This design was run with modified .lib files in place of the original ASAP7 PDK's. Gate delays, capacitances and power were changed (see the excerpt below), so these are not the results of the original ASAP7. The PDK's .lef, .gds and wire RC files are unchanged.

`src/rtl/fu_pkg.sv`:
```
// Shared definitions for the functional-unit slice: limb width and the
// sequencer state encoding.
package fu_pkg;

    localparam int LW = 32;

    typedef enum logic [1:0] {
        IDLE = 2'd0,
        RUN  = 2'd1,
        DONE = 2'd2
    } state_t;

endpackage

```
`src/rtl/adder_seq_ctrl_adder.sv`:
```
// Purely combinational 32-bit limb adder with carry, signed overflow and
// propagate/generate vectors.
module adder
    import fu_pkg::*;
(
    input  logic [LW-1:0] a,
    input  logic [LW-1:0] b,
    input  logic          cin,
    output logic [LW-1:0] s,
    output logic          cout,
    output logic          ovf,
    output logic [LW-1:0] p,
    output logic [LW-1:0] g
);

    logic [LW:0] full_s;

    assign full_s = {1'b0, a} + {1'b0, b} + {{LW{1'b0}}, cin};
    assign s      = full_s[LW-1:0];
    assign cout   = full_s[LW];
    // Overflow only means something on the top limb; the sequencer samples it there.
    assign ovf    = (a[LW-1] == b[LW-1]) && (s[LW-1] != a[LW-1]);
    assign p      = a ^ b;
    assign g      = a & b;

endmodule

```
`src/rtl/adder_seq_ctrl.sv`:
```
// Multi-precision add/subtract sequencer: streams WORDS limbs LSB-first through
// one shared adder, chaining the carry, and hands the result out on valid/ready.
module adder_seq_ctrl
    import fu_pkg::*;
#(
    parameter int WORDS = 4
) (
    input  logic                clk,
    input  logic                reset,
    input  logic                req_valid,
    output logic                req_ready,
    input  logic [WORDS*LW-1:0] req_a,
    input  logic [WORDS*LW-1:0] req_b,
    input  logic                req_sub,
    output logic                rsp_valid,
    input  logic                rsp_ready,
    output logic [WORDS*LW-1:0] rsp_sum,
    output logic                rsp_cout,
    output logic                rsp_ovf,
    output logic                busy
);

    localparam int              IDXW     = (WORDS > 1) ? $clog2(WORDS) : 1;
    localparam int              TW       = WORDS * LW;
    localparam logic [IDXW-1:0] LAST_IDX = IDXW'(WORDS - 1);
    localparam logic [IDXW-1:0] IDX_ONE  = IDXW'(1);

    state_t          state_r;
    logic [IDXW-1:0] idx_r;
    logic            carry_r;
    logic [TW-1:0]   a_r;
    logic [TW-1:0]   b_r;
    logic [TW-1:0]   sum_r;
    logic            rsp_cout_r;
    logic            rsp_ovf_r;
    logic            req_ready_r;
    logic            rsp_valid_r;
    logic            busy_r;

    logic [LW-1:0]   limb_a_s;
    logic [LW-1:0]   limb_b_s;
    logic            limb_cin_s;
    logic [LW-1:0]   limb_sum_s;
    logic            limb_cout_s;
    logic            limb_ovf_s;

    // Adder operand mux: the current limb while running, quiet zeros otherwise.
    always_comb begin
        limb_a_s   = {LW{1'b0}};
        limb_b_s   = {LW{1'b0}};
        limb_cin_s = 1'b0;
        if (state_r == RUN) begin
            limb_a_s   = a_r[int'(idx_r)*LW +: LW];
            limb_b_s   = b_r[int'(idx_r)*LW +: LW];
            limb_cin_s = carry_r;
        end else begin
            limb_a_s   = {LW{1'b0}};
            limb_b_s   = {LW{1'b0}};
            limb_cin_s = 1'b0;
        end
    end

    adder u_adder (
        .a    (limb_a_s),
        .b    (limb_b_s),
        .cin  (limb_cin_s),
        .s    (limb_sum_s),
        .cout (limb_cout_s),
        .ovf  (limb_ovf_s),
        .p    (),
        .g    ()
    );

    // Sequencer FSM with all handshake and result outputs registered.
    always_ff @(posedge clk or posedge reset) begin
        if (reset) begin
            state_r     <= IDLE;
            idx_r       <= {IDXW{1'b0}};
            carry_r     <= 1'b0;
            a_r         <= {TW{1'b0}};
            b_r         <= {TW{1'b0}};
            sum_r       <= {TW{1'b0}};
            rsp_cout_r  <= 1'b0;
            rsp_ovf_r   <= 1'b0;
            req_ready_r <= 1'b0;
            rsp_valid_r <= 1'b0;
            busy_r      <= 1'b0;
        end else begin
            case (state_r)
                IDLE: begin
                    req_ready_r <= 1'b1;
                    if (req_valid && req_ready_r) begin
                        // Subtraction is A + ~B + 1, so fold the inversion in at capture.
                        a_r         <= req_a;
                        b_r         <= req_sub ? ~req_b : req_b;
                        carry_r     <= req_sub;
                        idx_r       <= {IDXW{1'b0}};
                        req_ready_r <= 1'b0;
                        busy_r      <= 1'b1;
                        state_r     <= RUN;
                    end
                end
                RUN: begin
                    sum_r[int'(idx_r)*LW +: LW] <= limb_sum_s;
                    carry_r <= limb_cout_s;
                    if (idx_r == LAST_IDX) begin
                        rsp_cout_r  <= limb_cout_s;
                        rsp_ovf_r   <= limb_ovf_s;
                        rsp_valid_r <= 1'b1;
                        idx_r       <= {IDXW{1'b0}};
                        state_r     <= DONE;
                    end else begin
                        idx_r <= idx_r + IDX_ONE;
                    end
                end
                DONE: begin
                    if (rsp_ready) begin
                        rsp_valid_r <= 1'b0;
                        req_ready_r <= 1'b1;
                        busy_r      <= 1'b0;
                        state_r     <= IDLE;
                    end
                end
                default: begin
                    state_r     <= IDLE;
                    rsp_valid_r <= 1'b0;
                    req_ready_r <= 1'b0;
                    busy_r      <= 1'b0;
                end
            endcase
        end
    end

    assign req_ready = req_ready_r;
    assign rsp_valid = rsp_valid_r;
    assign rsp_sum   = sum_r;
    assign rsp_cout  = rsp_cout_r;
    assign rsp_ovf   = rsp_ovf_r;
    assign busy      = busy_r;

endmodule

```
`config.mk`:
```
export PLATFORM = asap7
export DESIGN_NAME = adder_seq_ctrl
export DESIGN_NICKNAME = d
export VERILOG_FILES = /design/src/rtl/fu_pkg.sv /design/src/rtl/adder_seq_ctrl_adder.sv /design/src/rtl/adder_seq_ctrl.sv
export SDC_FILE = /design/constraint.sdc
export NUM_CORES = 1
export LEC_CHECK = 0
export BC_NLDM_LIB_FILES = /design/modified/asap7sc7p5t_AO_RVT_FF_nldm_211120.lib /design/modified/asap7sc7p5t_INVBUF_RVT_FF_nldm_220122.lib /design/modified/asap7sc7p5t_OA_RVT_FF_nldm_211120.lib /design/modified/asap7sc7p5t_SIMPLE_RVT_FF_nldm_211120.lib /design/modified/asap7sc7p5t_SEQ_RVT_FF_nldm_220123.lib
export BUFFER_PORTS_ARGS = -buffer_cell BUFx2_ASAP7_75t_R
export CAP_MARGIN = 0
export CORE_MARGIN = 3
export CORE_UTILIZATION = 60
export CORNER = BC
export CTS_BUF_LIST = BUFx4_ASAP7_75t_R BUFx8_ASAP7_75t_R
export DETAILED_ROUTE_END_ITERATION = 16
export GPL_TIMING_DRIVEN = 0
export MAX_ROUTING_LAYER = M5
export PLACE_DENSITY = 0.94
export SLEW_MARGIN = 5
export SYNTH_ARGS = -nofsm -noshare
export SYNTH_HDL_FRONTEND = slang
export SYNTH_HIERARCHICAL = 1
export SYNTH_MINIMUM_KEEP_SIZE = 0
export SYNTH_SLANG_ARGS = --single-unit
```
`constraint.sdc`:
```
# times in ps, capacitances in fF
create_clock -name clk -period 550 [get_ports clk]
set_input_delay 110 -clock clk [delete_from_list [all_inputs] [get_ports clk]]
set_output_delay 110 -clock clk [all_outputs]
set_load 0.5 [all_outputs]
```
`asap7_excerpts/config.mk`:
```
# From asap7/config.mk (excerpt)
# A value set with ?= is a default, which the design's own settings replace.
export DONT_USE_CELLS          = *x1p*_ASAP7* *xp*_ASAP7*
export DONT_USE_CELLS          += SDF* ICG*
export PLACE_DENSITY ?= 0.60
export MIN_ROUTING_LAYER       ?= M2
export MIN_CLK_ROUTING_LAYER   ?= M4
export MAX_ROUTING_LAYER       ?= M7
```
`asap7_excerpts/tech.lef`:
```
# From asap7/lef/asap7_tech_1x_201209.lef (excerpt)
LAYER M1
  TYPE ROUTING ;
  DIRECTION VERTICAL ;
  PITCH 0.036 ;
  WIDTH 0.018 ;
END M1
LAYER M2
  TYPE ROUTING ;
  DIRECTION HORIZONTAL ;
  WIDTH 0.018 ;
  PITCH 0.045 0.036 ;
END M2
LAYER M3
  TYPE ROUTING ;
  DIRECTION VERTICAL ;
  PITCH 0.036 ;
  WIDTH 0.018 ;
END M3
LAYER M4
  TYPE ROUTING ;
  DIRECTION HORIZONTAL ;
  PITCH 0.048 ;
  WIDTH 0.024 ;
END M4
LAYER M5
  TYPE ROUTING ;
  DIRECTION VERTICAL ;
  PITCH 0.048 ;
  WIDTH 0.024 ;
END M5
LAYER M6
  TYPE ROUTING ;
  DIRECTION HORIZONTAL ;
  PITCH 0.064 ;
  WIDTH 0.032 ;
END M6
LAYER M7
  TYPE ROUTING ;
  DIRECTION VERTICAL ;
  PITCH 0.064 ;
  WIDTH 0.032 ;
  TYPE ROUTING ;
  DIRECTION VERTICAL ;
END M7
# From asap7/lef/asap7sc7p5t_28_R_1x_220121a.lef (excerpt)
SITE asap7sc7p5t
  CLASS CORE ;
  SIZE 0.054 BY 0.270 ;
END asap7sc7p5t
```
`asap7_excerpts/setRC.tcl`:
```
# From asap7/setRC.tcl (excerpt)
# Resistance in kohm and capacitance in fF, per um of wire. Final timing uses extracted values instead.
set_layer_rc -layer M2 -resistance 4.62311E-02 -capacitance 1.84542E-01
set_layer_rc -layer M3 -resistance 3.63251E-02 -capacitance 1.53955E-01
set_layer_rc -layer M4 -resistance 2.03083E-02 -capacitance 1.89434E-01
set_layer_rc -layer M5 -resistance 1.93005E-02 -capacitance 1.71593E-01
set_layer_rc -layer M6 -resistance 1.18619E-02 -capacitance 1.76146E-01
set_layer_rc -layer M7 -resistance 1.25311E-02 -capacitance 1.47030E-01
set_wire_rc -signal -resistance 3.23151E-02 -capacitance 1.73323E-01
set_wire_rc -clock -resistance 5.13971E-02 -capacitance 1.44549E-01
```
`asap7_excerpts/modified/cells.lib`:
```
/* Modified .lib (not the original ASAP7 values) */
/* Excerpt of the modified library that the flow read. Cells: for some kinds of gate, the type with
   the most total area after synthesis of run 1. Some cells of the worst setup path after layout of
   run 1 are included. Some of that path's arcs have their delay table, with only the index points
   near the path's slews and loads. Where several tables fit an arc's edges, the slowest sets its
   delay; tables that set no delay on this path are left out. Further tables are examples, with
   their first few index points only. Units and nominal conditions, the same in each file, are given
   once. Other cells, attributes and tables are omitted. */
/* /design/modified/asap7sc7p5t_AO_RVT_FF_nldm_211120.lib (modified) */
library (asap7sc7p5t_AO_RVT_FF_nldm_211120) {
  delay_model : table_lookup;
  capacitive_load_unit (1,ff);
  leakage_power_unit : "1pW";
  time_unit : "1ps";
  voltage_unit : "1V";
  nom_voltage : 0.77;
  lu_table_template (delay_template_7x7_x1) {
    variable_1 : input_net_transition;
    variable_2 : total_output_net_capacitance;
  }
  cell (AO21x1_ASAP7_75t_R) {
    area : 0.08748;
    leakage_power () {
      value : 104.979;
    }
    pin (Y) {
      direction : output;
      function : "(A1 * A2) + (B)";
      timing () {
        related_pin : "A1";
        timing_sense : positive_unate;
        timing_type : combinational;
        cell_fall (delay_template_7x7_x1) {
          index_1 ("5, 10, 20");
          index_2 ("2.88, 5.76");
          values ( \
            "14.1569, 19.0035", \
            "15.2041, 20.0543", \
            "17.2351, 22.0891" \
          );
        }
      }
    }
    pin (A1) {
      direction : input;
      capacitance : 0.638608;
      rise_capacitance : 0.638608;
      fall_capacitance : 0.629945;
    }
    pin (A2) {
      direction : input;
      capacitance : 0.653198;
      rise_capacitance : 0.653198;
      fall_capacitance : 0.653021;
    }
    pin (B) {
      direction : input;
      capacitance : 0.653497;
      rise_capacitance : 0.645623;
      fall_capacitance : 0.653497;
    }
  }
}
/* /design/modified/asap7sc7p5t_INVBUF_RVT_FF_nldm_220122.lib (modified) */
library (asap7sc7p5t_INVBUF_RVT_FF_nldm_211120) {
  lu_table_template (delay_template_7x7_x1) {
    variable_1 : input_net_transition;
    variable_2 : total_output_net_capacitance;
  }
  cell (BUFx2_ASAP7_75t_R) {
    area : 0.0729;
    leakage_power () {
      value : 53.9267;
    }
    pin (Y) {
      direction : output;
      function : "A";
      timing () {
        related_pin : "A";
        timing_sense : positive_unate;
        timing_type : combinational;
        cell_rise (delay_template_7x7_x1) {
          index_1 ("5, 10, 20, 40");
          index_2 ("5.76, 11.52, 23.04, 46.08");
          values ( \
            "13.2804, 18.6348, 29.1606, 50.1315", \
            "14.342, 19.6954, 30.2184, 51.1866", \
            "16.2104, 21.5631, 32.0936, 53.0591", \
            "18.8306, 24.2343, 34.7694, 55.7316" \
          );
        }
      }
    }
    pin (A) {
      direction : input;
      capacitance : 0.634746;
      rise_capacitance : 0.634746;
      fall_capacitance : 0.634377;
    }
  }
  cell (INVx1_ASAP7_75t_R) {
    area : 0.04374;
    leakage_power () {
      value : 25.4406;
    }
    pin (Y) {
      direction : output;
      function : "!A";
      timing () {
        related_pin : "A";
        timing_sense : negative_unate;
        timing_type : combinational;
        cell_fall (delay_template_7x7_x1) {
          index_1 ("20, 40, 80");
          index_2 ("0.72, 1.44, 2.88, 5.76");
          values ( \
            "4.31601, 5.89292, 8.32816, 12.3245", \
            "5.42359, 7.54969, 10.8427, 15.8049", \
            "6.73154, 9.5845, 13.9322, 20.6636" \
          );
        }
      }
    }
    pin (A) {
      direction : input;
      capacitance : 0.717902;
      rise_capacitance : 0.717862;
      fall_capacitance : 0.717902;
    }
  }
}
/* /design/modified/asap7sc7p5t_OA_RVT_FF_nldm_211120.lib (modified) */
library (asap7sc7p5t_OA_RVT_FF_nldm_211120) {
  lu_table_template (delay_template_7x7_x1) {
    variable_1 : input_net_transition;
    variable_2 : total_output_net_capacitance;
  }
  power_lut_template (power_template_7x7_x1) {
    variable_1 : input_transition_time;
    variable_2 : total_output_net_capacitance;
  }
  cell (OA211x2_ASAP7_75t_R) {
    area : 0.11664;
    pin (Y) {
      direction : output;
      function : "(A1 * B * C) + (A2 * B * C)";
      timing () {
        related_pin : "B";
        timing_sense : positive_unate;
        timing_type : combinational;
        when : "(A1 * A2 * C)";
        cell_fall (delay_template_7x7_x1) {
          index_1 ("10, 20");
          index_2 ("1.44, 2.88");
          values ( \
            "18.1935, 20.1202", \
            "20.2891, 22.2185" \
          );
        }
      }
    }
    pin (A1) {
      direction : input;
      capacitance : 0.405875;
      rise_capacitance : 0.402479;
      fall_capacitance : 0.405875;
    }
    pin (A2) {
      direction : input;
      capacitance : 0.427814;
      rise_capacitance : 0.42755;
      fall_capacitance : 0.427814;
    }
    pin (B) {
      direction : input;
      capacitance : 0.327763;
      rise_capacitance : 0.327763;
      fall_capacitance : 0.322718;
    }
    pin (C) {
      direction : input;
      capacitance : 0.335446;
      rise_capacitance : 0.335446;
      fall_capacitance : 0.329356;
    }
  }
  cell (OA21x2_ASAP7_75t_R) {
    area : 0.10206;
    leakage_power () {
      value : 142.072;
    }
    pin (Y) {
      direction : output;
      function : "(A1 * B) + (A2 * B)";
      internal_power () {
        related_pin : "B";
        when : "(!A1 * A2)";
        rise_power (power_template_7x7_x1) {
          index_1 ("5, 10, 20");
          index_2 ("1.44, 2.88");
          values ( \
            "0.192357, 0.201259", \
            "0.18713, 0.195441", \
            "0.182917, 0.188864" \
          );
        }
      }
    }
    pin (A1) {
      direction : input;
      capacitance : 0.463768;
      rise_capacitance : 0.45759;
      fall_capacitance : 0.463768;
    }
    pin (A2) {
      direction : input;
      capacitance : 0.486368;
      rise_capacitance : 0.486368;
      fall_capacitance : 0.486316;
    }
    pin (B) {
      direction : input;
      capacitance : 0.477241;
      rise_capacitance : 0.477241;
      fall_capacitance : 0.471939;
    }
  }
}
/* /design/modified/asap7sc7p5t_SIMPLE_RVT_FF_nldm_211120.lib (modified) */
library (asap7sc7p5t_SIMPLE_RVT_FF_nldm_250407) {
  lu_table_template (delay_template_7x7) {
    variable_1 : input_net_transition;
    variable_2 : total_output_net_capacitance;
  }
  power_lut_template (power_template_7x7) {
    variable_1 : input_transition_time;
    variable_2 : total_output_net_capacitance;
  }
  cell (AND2x2_ASAP7_75t_R) {
    area : 0.08748;
    cell_leakage_power : 81.3367;
    leakage_power () {
      value : 81.3367;
    }
    pin (Y) {
      direction : output;
      function : "(A * B)";
      timing () {
        related_pin : "A";
        timing_sense : positive_unate;
        timing_type : combinational;
        cell_rise (delay_template_7x7) {
          index_1 ("5, 10");
          index_2 ("1.44, 2.88");
          values ( \
            "8.50268, 9.9586", \
            "9.07021, 10.5247" \
          );
        }
      }
    }
    pin (A) {
      direction : input;
      capacitance : 0.41849;
      rise_capacitance : 0.41849;
      fall_capacitance : 0.410135;
    }
    pin (B) {
      direction : input;
      capacitance : 0.426988;
      rise_capacitance : 0.426343;
      fall_capacitance : 0.426988;
    }
  }
  cell (FAx1_ASAP7_75t_R) {
    area : 0.20412;
    pin (CON) {
      direction : output;
      function : "(!A * !B) + (!A * !CI) + (!B * !CI)";
      timing () {
        related_pin : "CI";
        timing_sense : negative_unate;
        timing_type : combinational;
        when : "(!A * B)";
        cell_rise (delay_template_7x7) {
          index_1 ("5, 10, 20");
          index_2 ("0.72, 1.44, 2.88, 5.76");
          values ( \
            "12.6663, 16.3156, 23.4325, 37.4716", \
            "14.0062, 17.6791, 24.8471, 38.9309", \
            "16.903, 20.5594, 27.7349, 41.8701" \
          );
        }
      }
    }
    pin (SN) {
      direction : output;
      function : "(A * B * !CI) + (A * !B * CI) + (!A * B * CI) + (!A * !B * !CI)";
    }
    pin (A) {
      direction : input;
      capacitance : 2.02285;
      rise_capacitance : 2.02285;
      fall_capacitance : 2.02099;
    }
    pin (B) {
      direction : input;
      capacitance : 2.21956;
      rise_capacitance : 2.21632;
      fall_capacitance : 2.21956;
    }
    pin (CI) {
      direction : input;
      capacitance : 1.63478;
      rise_capacitance : 1.63255;
      fall_capacitance : 1.63478;
    }
  }
  cell (MAJx2_ASAP7_75t_R) {
    area : 0.13122;
    cell_leakage_power : 146.945;
    leakage_power () {
      value : 146.945;
    }
    pin (Y) {
      direction : output;
      function : "(A * B) + (A * C) + (B * C)";
    }
    pin (A) {
      direction : input;
      capacitance : 0.653488;
      rise_capacitance : 0.653488;
      fall_capacitance : 0.653185;
    }
    pin (B) {
      direction : input;
      capacitance : 1.23819;
      rise_capacitance : 1.22725;
      fall_capacitance : 1.23819;
    }
    pin (C) {
      direction : input;
      capacitance : 1.06629;
      rise_capacitance : 1.06376;
      fall_capacitance : 1.06629;
    }
  }
  cell (NAND2x1_ASAP7_75t_R) {
    area : 0.08748;
    cell_leakage_power : 83.9762;
    leakage_power () {
      value : 83.9762;
    }
    pin (Y) {
      direction : output;
      function : "(!A) + (!B)";
      timing () {
        related_pin : "B";
        timing_sense : negative_unate;
        timing_type : combinational;
        cell_fall (delay_template_7x7) {
          index_1 ("20, 40");
          index_2 ("0.72, 1.44, 2.88");
          values ( \
            "7.45121, 9.85908, 13.6856", \
            "8.92371, 12.1551, 17.2166" \
          );
        }
      }
      internal_power () {
        related_pin : "B";
        rise_power (power_template_7x7) {
          index_1 ("5, 10, 20");
          index_2 ("0.72, 1.44, 2.88");
          values ( \
            "0.287481, 0.31431, 0.338857", \
            "0.2622, 0.285476, 0.31255", \
            "0.253262, 0.267187, 0.285868" \
          );
        }
      }
    }
    pin (A) {
      direction : input;
      capacitance : 1.13293;
      rise_capacitance : 1.13293;
      fall_capacitance : 1.09758;
    }
    pin (B) {
      direction : input;
      capacitance : 1.13458;
      rise_capacitance : 1.13289;
      fall_capacitance : 1.13458;
    }
  }
  cell (NOR2x1_ASAP7_75t_R) {
    area : 0.08748;
    cell_leakage_power : 49.084;
    leakage_power () {
      value : 49.084;
    }
    pin (Y) {
      direction : output;
      function : "(!A * !B)";
      timing () {
        related_pin : "A";
        timing_sense : negative_unate;
        timing_type : combinational;
        cell_rise (delay_template_7x7) {
          index_1 ("5, 10");
          index_2 ("0.72, 1.44, 2.88");
          values ( \
            "5.90341, 7.54702, 10.7617", \
            "6.96379, 8.65986, 11.8906" \
          );
        }
      }
    }
    pin (A) {
      direction : input;
      capacitance : 0.969602;
      rise_capacitance : 0.936948;
      fall_capacitance : 0.969602;
    }
    pin (B) {
      direction : input;
      capacitance : 0.982729;
      rise_capacitance : 0.982729;
      fall_capacitance : 0.980985;
    }
  }
  cell (OR4x1_ASAP7_75t_R) {
    area : 0.10206;
    cell_leakage_power : 47.1202;
    leakage_power () {
      value : 47.1202;
    }
    pin (Y) {
      direction : output;
      function : "(A) + (B) + (C) + (D)";
      timing () {
        related_pin : "A";
        timing_sense : positive_unate;
        timing_type : combinational;
        cell_rise (delay_template_7x7) {
          index_1 ("5, 10");
          index_2 ("0.72, 1.44, 2.88");
          values ( \
            "9.86772, 11.9051, 15.7262", \
            "11.2776, 13.3175, 17.1497" \
          );
        }
      }
    }
    pin (A) {
      direction : input;
      capacitance : 0.492698;
      rise_capacitance : 0.492698;
      fall_capacitance : 0.491535;
    }
    pin (B) {
      direction : input;
      capacitance : 0.460234;
      rise_capacitance : 0.451608;
      fall_capacitance : 0.460234;
    }
    pin (C) {
      direction : input;
      capacitance : 0.459251;
      rise_capacitance : 0.44975;
      fall_capacitance : 0.459251;
    }
    pin (D) {
      direction : input;
      capacitance : 0.472832;
      rise_capacitance : 0.462503;
      fall_capacitance : 0.472832;
    }
  }
  cell (TIEHIx1_ASAP7_75t_R) {
    area : 0.04374;
    cell_leakage_power : 0.804307;
    leakage_power () {
      value : 0.804307;
    }
    pin (H) {
      direction : output;
      function : "1";
    }
  }
  cell (XOR2x2_ASAP7_75t_R) {
    area : 0.16038;
    cell_leakage_power : 197.15;
    leakage_power () {
      value : 197.15;
    }
    pin (Y) {
      direction : output;
      function : "(A * !B) + (!A * B)";
      timing () {
        related_pin : "B";
        timing_sense : non_unate;
        timing_type : combinational;
        cell_rise (delay_template_7x7) {
          index_1 ("5, 10");
          index_2 ("1.44, 2.88, 5.76");
          values ( \
            "22.0934, 24.5283, 28.6951", \
            "23.6147, 26.0566, 30.2128" \
          );
        }
      }
    }
    pin (A) {
      direction : input;
      capacitance : 0.85641;
      rise_capacitance : 0.790098;
      fall_capacitance : 0.85641;
    }
    pin (B) {
      direction : input;
      capacitance : 0.930296;
      rise_capacitance : 0.930296;
      fall_capacitance : 0.924672;
    }
  }
}
/* /design/modified/asap7sc7p5t_SEQ_RVT_FF_nldm_220123.lib (modified) */
library (asap7sc7p5t_SEQ_RVT_FF_nldm_220123) {
  lu_table_template (delay_template_7x7) {
    variable_1 : input_net_transition;
    variable_2 : total_output_net_capacitance;
  }
  power_lut_template (passive_power_template_7x1) {
    variable_1 : input_transition_time;
  }
  cell (DFFASRHQNx1_ASAP7_75t_R) {
    area : 0.37908;
    leakage_power () {
      value : 110.589;
    }
    pin (QN) {
      direction : output;
      function : "IQN";
      timing () {
        related_pin : "CLK";
        timing_sense : non_unate;
        timing_type : rising_edge;
        cell_rise (delay_template_7x7) {
          index_1 ("5, 10");
          index_2 ("0.72, 1.44, 2.88, 5.76");
          values ( \
            "26.969, 29.5473, 33.8029, 40.8679", \
            "28.0751, 30.6607, 34.9184, 41.9819" \
          );
        }
      }
    }
    pin (CLK) {
      direction : input;
      capacitance : 0.362269;
      rise_capacitance : 0.362269;
      fall_capacitance : 0.36213;
      internal_power () {
        when : "(!D * !RESETN * !SETN * !QN)";
        rise_power (passive_power_template_7x1) {
          index_1 ("5, 10");
          values ( \
            "0.24084, 0.237355" \
          );
        }
      }
    }
    pin (D) {
      direction : input;
      capacitance : 0.448869;
      rise_capacitance : 0.448869;
      fall_capacitance : 0.446768;
    }
    pin (RESETN) {
      direction : input;
      capacitance : 0.578094;
      rise_capacitance : 0.578094;
      fall_capacitance : 0.576218;
    }
    pin (SETN) {
      direction : input;
      capacitance : 0.838411;
      rise_capacitance : 0.836719;
      fall_capacitance : 0.838411;
    }
    ff (IQN,IQNN) {
      clear : "!SETN";
      clocked_on : "CLK";
      next_state : "!D";
      preset : "!RESETN";
    }
  }
}
```
# results with the modified .lib
The excerpt's cells in the synthesized netlist of run 1:

Cells by type
* DFFASRHQNx1: count 394, area of all instances 149.358 um2
* NAND2x1: count 457, area of all instances 39.978 um2
* OA21x2: count 389, area of all instances 39.701 um2
* XOR2x2: count 174, area of all instances 27.906 um2
* OA211x2: count 130, area of all instances 15.163 um2
* INVx1: count 277, area of all instances 12.116 um2
* AO21x1: count 110, area of all instances 9.623 um2
* BUFx2: count 121, area of all instances 8.821 um2
* AND2x2: count 73, area of all instances 6.386 um2
* NOR2x1: count 68, area of all instances 5.949 um2
* MAJx2: count 35, area of all instances 4.593 um2
* FAx1: count 2, area of all instances 0.408 um2
* OR4x1: count 3, area of all instances 0.306 um2
* TIEHIx1: count 1, area of all instances 0.044 um2
* other types (25): count 97, area of all instances 15.455 um2
* all cells: count 2331, area of all instances 335.807 um2

Worst setup path after layout of run 1, arc by arc:

Extracted parasitics: loads include the wires, and delays are computed at the effective capacitance, not at the whole load.

* path kind: register -> register
* launch clock arrival: 44.5 ps

Arc by arc
* DFFASRHQNx1: timing arc CLK->QN, transitions rise->rise, input wire delay 0.0 ps, input transition 8.7 ps, fanout 3, output load 1.88 fF, arc delay 31.6 ps
* BUFx2: timing arc A->Y, transitions rise->rise, input wire delay 0.2 ps, input transition 15.7 ps, fanout 10, output load 9.40 fF, arc delay 17.5 ps
* BUFx2: timing arc A->Y, transitions rise->rise, input wire delay 3.2 ps, input transition 24.8 ps, fanout 10, output load 11.23 fF, arc delay 21.0 ps
* BUFx2: timing arc A->Y, transitions rise->rise, input wire delay 0.9 ps, input transition 27.0 ps, fanout 10, output load 14.28 fF, arc delay 23.2 ps
* NAND2x1: timing arc B->Y, transitions rise->fall, input wire delay 3.6 ps, input transition 35.4 ps, fanout 1, output load 0.48 fF, arc delay 7.6 ps
* OA211x2: timing arc B->Y, transitions fall->fall, input wire delay 0.0 ps, input transition 10.1 ps, fanout 1, output load 1.41 fF, arc delay 18.1 ps
* OA21x2: timing arc A1->Y, transitions fall->fall, input wire delay 0.2 ps, input transition 7.4 ps, fanout 1, output load 2.25 fF, arc delay 12.6 ps
* FAx1: timing arc B->CON, transitions fall->rise, input wire delay 0.1 ps, input transition 6.9 ps, fanout 2, output load 1.98 fF, arc delay 20.8 ps
* INVx1: timing arc A->Y, transitions rise->fall, input wire delay 0.2 ps, input transition 34.8 ps, fanout 1, output load 1.96 fF, arc delay 8.1 ps
* FAx1: timing arc CI->CON, transitions fall->rise, input wire delay 0.2 ps, input transition 10.6 ps, fanout 2, output load 1.97 fF, arc delay 20.4 ps
* INVx1: timing arc A->Y, transitions rise->fall, input wire delay 0.2 ps, input transition 34.8 ps, fanout 1, output load 1.15 fF, arc delay 6.3 ps
* MAJx2: timing arc C->Y, transitions fall->fall, input wire delay 0.1 ps, input transition 7.8 ps, fanout 1, output load 1.17 fF, arc delay 18.5 ps
* MAJx2: timing arc C->Y, transitions fall->fall, input wire delay 0.1 ps, input transition 7.5 ps, fanout 2, output load 1.89 fF, arc delay 19.6 ps
* AO21x1: timing arc A1->Y, transitions fall->fall, input wire delay 0.2 ps, input transition 9.5 ps, fanout 4, output load 3.49 fF, arc delay 16.0 ps
* AO21x1: timing arc A1->Y, transitions fall->fall, input wire delay 0.3 ps, input transition 14.8 ps, fanout 4, output load 4.38 fF, arc delay 18.3 ps
* AO21x1: timing arc A2->Y, transitions fall->fall, input wire delay 0.6 ps, input transition 18.4 ps, fanout 2, output load 2.06 fF, arc delay 14.5 ps
* AO21x1: timing arc A2->Y, transitions fall->fall, input wire delay 0.2 ps, input transition 9.9 ps, fanout 1, output load 1.20 fF, arc delay 11.4 ps
* XOR2x2: timing arc B->Y, transitions fall->rise, input wire delay 0.1 ps, input transition 6.7 ps, fanout 4, output load 3.82 fF, arc delay 25.8 ps
* OA21x2: timing arc A1->Y, transitions rise->rise, input wire delay 1.5 ps, input transition 16.4 ps, fanout 1, output load 0.52 fF, arc delay 11.7 ps

* data arrival time: 379.5 ps
* required time: 583.6 ps
* setup slack: 204.1 ps

# results with the modified .lib
==> results of run 1 <==
worst max-delay path, stage by stage (launching register included):
cell         delay, ps
DFFASRHQNx1         32
BUFx2               18
BUFx2               21
BUFx2               23
NAND2x1              8
OA211x2             18
OA21x2              13
FAx1                21
INVx1                8
FAx1                20
INVx1                6
MAJx2               19
MAJx2               20
AO21x1              16
AO21x1              18
AO21x1              15
AO21x1              11
XOR2x2              26
OA21x2              12
cell type report:
class                      instances  share of cell area
tap                              172              0.0126
clock buffer                      50              0.0213
clock inverter                    17             0.00221
buffer                           152              0.0390
sequential                       394               0.377
timing repair buffer             396              0.0753
multi-input combinational       1500               0.399
inverter                         278              0.0308
tie                              394              0.0435
placed cells by master, fill, tap and decap left out, types with 4 or more instances in the layout:
cell         count
BUFx8           46
OAI21x1          5
AO221x1          5
INVx1          287
AND3x1           8
INVx2            4
XNOR2x2          9
AND4x1           5
XOR2x1           6
BUFx12f         22
BUFx3            7
TIEHIx1        394
AND2x2          69
BUFx2          513
NOR2x1          68
MAJx2           35
AO21x1         110
OA211x2        130
BUFx4            4
NAND2x1        457
XOR2x2         172
BUFx16f          4
DFFASRHQNx1    394
OA21x2         389
AOI21x1          8
INVx3            4
worst min path at each step:
stage	from	to	slack [ps]
after floorplan	rsp_valid	rsp_valid	26
after global placement	rsp_valid	rsp_valid	27
after detailed placement	rsp_valid	rsp_valid	28
after CTS	rsp_valid	rsp_valid	28
after global routing	rsp_valid	rsp_valid	29
final	rsp_valid	rsp_valid	28
state kept, by name (all words and copies together), names as in the netlist:
signal	cells
a_r	128
b_r	128
rsp_sum	128
idx_r	2
state_r	2
busy	1
carry_r	1
req_ready	1
rsp_cout	1
rsp_ovf	1
rsp_valid	1
report_power, final:
part	switching, W	internal, W
sequential	0.000452	0.00138
clock	0.000317	0.000540
combinational	0.00211	0.00251
total	0.00288	0.00443
stage by stage:
stage / power [W] / util / hold WS, ps
final: 0.00731 / 0.724 / 28.1
after global routing: 0.00755 / 0.724 / 29.1
after CTS: 0.00729 / 0.723 / 28.4
after detailed placement: 0.00642 / 0.706 / 28.2
after global placement: 0.00635 / 0.704 / 27.3
after floorplan: 0.00549 / - / 26.2
routing by layer:
metal  share of wire  wire, um
M6                 0         0
M3              0.46      4240
M5             0.078       715
M7                 0         0
M2              0.28      2590
M4              0.18      1660
==> flow_metrics.env, run 1 <==
export IMPL_status="completed"
export IMPL_syn_inst=2325
export IMPL_power_density_mw_per_mm2=18400
export IMPL_use_m2=0.249
export IMPL_drive_above_1_share=0.446
export IMPL_arrival_ps=379
export IMPL_dr_first_iter_drc_count=650
export IMPL_rows=86
export IMPL_clock_path_buffers=3
export IMPL_grt_pass1_vias=22300
export IMPL_setup_slack_ps=204
export IMPL_cp_startpoint="idx_r[0]"
export IMPL_drt_pass1_iter_count=4
export IMPL_dpl_cell_area_um2=387
export IMPL_seqCellArea_um2=149
export IMPL_critPathRequiredTime_ps=584
export IMPL_start_kind="flop"
export IMPL_fp_dieArea_um2=878
export IMPL_grt_pass1_wl_um=13300
export IMPL_min_path_cells=1
export IMPL_cellLeakagePower_nw=204
export IMPL_grt_use_total=0.159
export IMPL_numPortBuffers=392
export IMPL_post_place_ws_ps=213
export IMPL_worstSkewPairLatency_ps=46
export IMPL_r2r_cells=18
export IMPL_clock_sinks=394
export IMPL_worstMarginPinSlew_ps=221
export IMPL_hold_viol_final=0
export IMPL_gr_total_overflow=0
export IMPL_ant_nets=0
export IMPL_r2r_end="rsp_sum[50]"
export IMPL_cts_tree="done"
export IMPL_viasPerCell=7.33
export IMPL_fin_crit_sh=0.629
export IMPL_grtUsagem4=0.0577
export IMPL_routed_wirelength_um=9200
export IMPL_final_setup_tns_ps=0
export IMPL_wire_per_inst_um=2.74
export IMPL_syn_area_um2=335
export IMPL_grt_m3_usage=0.241
export IMPL_min_period_ps=346
export IMPL_fin_skew_ps=4.43
export IMPL_fillerInstances=2396
export IMPL_fin_nets=3416
export IMPL_multi_input_area_um2=158
export IMPL_cts_root_buffer="BUFx8"
export IMPL_drc=0
export IMPL_max_vdd_ir_drop_v=0.00725
export IMPL_grt_busiest_layer="M2"
export IMPL_r2r_slack_ps=204
export IMPL_place_gp_congestion=0.686
export IMPL_layout_area_overhead_vs_synth_pct=18.3
export IMPL_finalSetupViolations=0
export IMPL_cts_resized=0
export IMPL_rsz0062_at_grt="no"
export IMPL_coreArea_um2=548
export IMPL_grt_max_degree=111
export IMPL_maxSlewHeadroom=0.310
export IMPL_hold_path_class="flop to flop"
export IMPL_final_cells=3353
export IMPL_diodes=0
export IMPL_slew_violations=0
export IMPL_ios=394
export IMPL_vias=24600
export IMPL_yosys_warnings=33
export IMPL_fmax_mhz=2890
export IMPL_path_class="flop to flop"
export IMPL_cts_setup_buffers=0
export IMPL_die_w_um=29.6
export IMPL_avgSynthCellArea_um2=0.144
export IMPL_dp_cells=3285
export IMPL_ctsHoldBuffers=0
export IMPL_cts_buffers_inserted=37
export IMPL_endpoint_kind="flop"
export IMPL_endpoint="rsp_sum[50]"
export IMPL_htreeDepth=2
export IMPL_die_y_um=29.6
export IMPL_start_util=0.612
export IMPL_r2r_start="idx_r[0]"
export IMPL_final_area_um2=397
export IMPL_post_dp_hpwl_um=7580
export IMPL_clk_pin_slew_worst_paths_ps=9
export IMPL_crit_fanout=10
export IMPL_cap_violations=0
Note: power is estimated with default switching activity, not from simulation.
==> run 2: changes to the inputs <==
==> constraint.sdc (replaced) <==
# times in ps, capacitances in fF
create_clock -name clk -period 360 [get_ports clk]
set_input_delay 72 -clock clk [delete_from_list [all_inputs] [get_ports clk]]
set_output_delay 72 -clock clk [all_outputs]
set_load 0.5 [all_outputs]
# results with the modified .lib
==> flow_metrics.env, run 2 (synthesis gave the netlist of run 1 again) <==
export IMPL_mostFrequentLayoutCells="BUFx2, NAND2x1, DFFASRHQNx1, TIEHIx1, OA21x2"
export IMPL_cts_buffers_inserted=37
export IMPL_clockPowerShare=0.124
export IMPL_place_gp_congestion=0.690
export IMPL_cts_setup_buffers=0
export IMPL_cellLeakagePower_nw=204
export IMPL_drive_above_1_share=0.448
export IMPL_cts_resized=0
export IMPL_arrival_ps=377
export IMPL_coreArea_um2=548
export IMPL_final_setup_tns_ps=0
export IMPL_post_place_ws_ps=24.2
export IMPL_whs_ps=27.8
export IMPL_grt_max_degree=159
export IMPL_cp_slowest_cell="DFFASRHQNx1"
export IMPL_wl_m3_um=4330
export IMPL_grt_pass1_wl_um=13400
export IMPL_vias=24700
export IMPL_min_period_ps=344
export IMPL_violations="slew limit"
export IMPL_layout_commonest_cell="BUFx2"
export IMPL_clk_pin_slew_worst_paths_ps=9
export IMPL_final_area_um2=397
export IMPL_diodes=0
export IMPL_wire_per_inst_um=2.77
export IMPL_drc=0
export IMPL_htreeDepth=2
export IMPL_p_switching_w=0.00442
export IMPL_cts_tree="done"
export IMPL_path_class="flop to flop"
export IMPL_fin_crit_sh=0.955
export IMPL_crit_buf_inv=5
export IMPL_start_util=0.612
export IMPL_grt_use_total=0.161
export IMPL_maxSlewHeadroom=-0.0318
export IMPL_cap_violations=0
export IMPL_viasPerCell=7.36
export IMPL_p_sw_frac=0.392
export IMPL_fmax_mhz=2910
export IMPL_hold_viol_final=0
export IMPL_rows=86
export IMPL_hold_path_class="flop to flop"
export IMPL_combinationalPowerShare=0.627
export IMPL_critPathRequiredTime_ps=393
export IMPL_internal_power_w=0.00685
export IMPL_setup_slack_ps=16.2
export IMPL_start_kind="flop"
export IMPL_fin_skew_ps=4.56
export IMPL_grt_busiest_layer="M2"
export IMPL_m2Wirelength_um=2570
export IMPL_worstMarginPinSlew_ps=330
export IMPL_die_y_um=29.6
export IMPL_gr_total_overflow=0
export IMPL_max_vdd_ir_drop_v=0.0101
export IMPL_dpl_cell_area_um2=387
export IMPL_endpoint_kind="flop"
export IMPL_worstSkewPairLatency_ps=47
export IMPL_drt_pass1_iter_count=4
export IMPL_crit_fanout=10
export IMPL_dr_first_iter_drc_count=755
export IMPL_post_dp_hpwl_um=7630
export IMPL_clock_path_buffers=3
export IMPL_cts_root_buffer="BUFx8"
export IMPL_grt_m3_usage=0.248
export IMPL_numPortBuffers=392
export IMPL_max_stage_delay_ps=32
export IMPL_routed_wirelength_um=9270
export IMPL_wl_m4_um=1650
export IMPL_slew_violations=52
export IMPL_grtUsagem4=0.0537
export IMPL_ant_nets=0
export IMPL_use_m2=0.252
export IMPL_cp_top_family="compound AO/OA/AOI/OAI gates"
export IMPL_fp_dieArea_um2=878
export IMPL_pwr_share_seq=0.249
export IMPL_die_w_um=29.6
export IMPL_layout_area_overhead_vs_synth_pct=18.4
export IMPL_ctsHoldBuffers=0
export IMPL_rsz0062_at_grt="no"
export IMPL_fin_nets=3414
export IMPL_power_density_mw_per_mm2=28400
export IMPL_ios=394
export IMPL_path_cells="BUFx2, BUFx2, BUFx2, NAND2x1, OA211x2, OA21x2, FAx1, INVx1, FAx1, INVx1, MAJx2, MAJx2, AO21x1, AO21x1, AO21x1, AO221x1, XOR2x1, OA21x2"
export IMPL_status="complete, but fails checks"
export IMPL_finalSetupViolations=0
export IMPL_grt_pass1_vias=22600
export IMPL_totalPowerFinal_w=0.0113
export IMPL_clock_sinks=394
## run 2: changes by cell type in the layout (fill, tap and decap cells not counted), sizes merged
cell	delta
INV	-7
BUF	+4
## run 2: area by class of cell
cell class | count | area [um2]
Clock buffer | 56 | 9.36
Clock inverter | 10 | 0.569
Tap cell | 172 | 5.02
Inverter | 278 | 12.2
Timing Repair Buffer | 394 | 29.3
Tie cell | 394 | 17.2
Buffer | 152 | 15.5
Multi-Input combinational cell | 1500 | 158
Fill cell | 2367 | 151
Sequential cell | 394 | 149
## run 2: worst paths after layout
kind | startpoint | end | slack [ps] | cells past startpoint
setup / recovery | idx_r[0] | rsp_sum[62] | 16 | 18
hold / removal | rsp_valid | rsp_valid | 28 | 1
setup reg to reg | idx_r[0] | rsp_sum[62] | 16 | 18
hold reg to reg | rsp_valid | rsp_valid | 28 | 1
max in group asynchronous | reset | a_r[31] | 156 | 3
min in group asynchronous | reset | rsp_sum[44] | 40 | 2
## run 2: layer usage
layer / vias to the layer above / share of wire
M1: 8687 / -
M2: 13300 / 0.28
M3: 2338 / 0.47
M4: 356 / 0.18
M5: 0 / 0.078
M6: 0 / 0
M7: - / 0
## run 2: through the flow
| stage | instances | utilization |
|---|---|---|
| after floorplan | 2718 | - |
| after global placement | 3282 | 0.704 |
| after detailed placement | 3284 | 0.706 |
| after CTS | 3350 | 0.724 |
| after global routing | 3350 | 0.724 |
| final | 3350 | 0.724 |
## run 2: power groups by stage
| stage | combinational, W | clock, W | sequential, W |
|---|---|---|---|
| 6_report | 0.00707 | 0.00139 | 0.00281 |
| 5_1_grt | 0.00734 | 0.00144 | 0.00284 |
| 4_1_cts | 0.00704 | 0.00139 | 0.00279 |
| 3_5_place_dp | 0.00701 | 0 | 0.00280 |
| 3_3_place_gp | 0.00688 | 0 | 0.00280 |
| 2_1_floorplan | 0.00565 | 0 | 0.00273 |
## run 2: worst register-to-register path: stages, from the launching register on
cell         delay, ps
DFFASRHQNx1         32
BUFx2               19
BUFx2               24
BUFx2               24
NAND2x1             10
OA211x2             18
OA21x2              13
FAx1                22
INVx1                8
FAx1                19
INVx1                6
MAJx2               19
MAJx2               20
AO21x1              16
AO21x1              19
AO21x1              17
AO221x1             18
XOR2x1              16
OA21x2              15
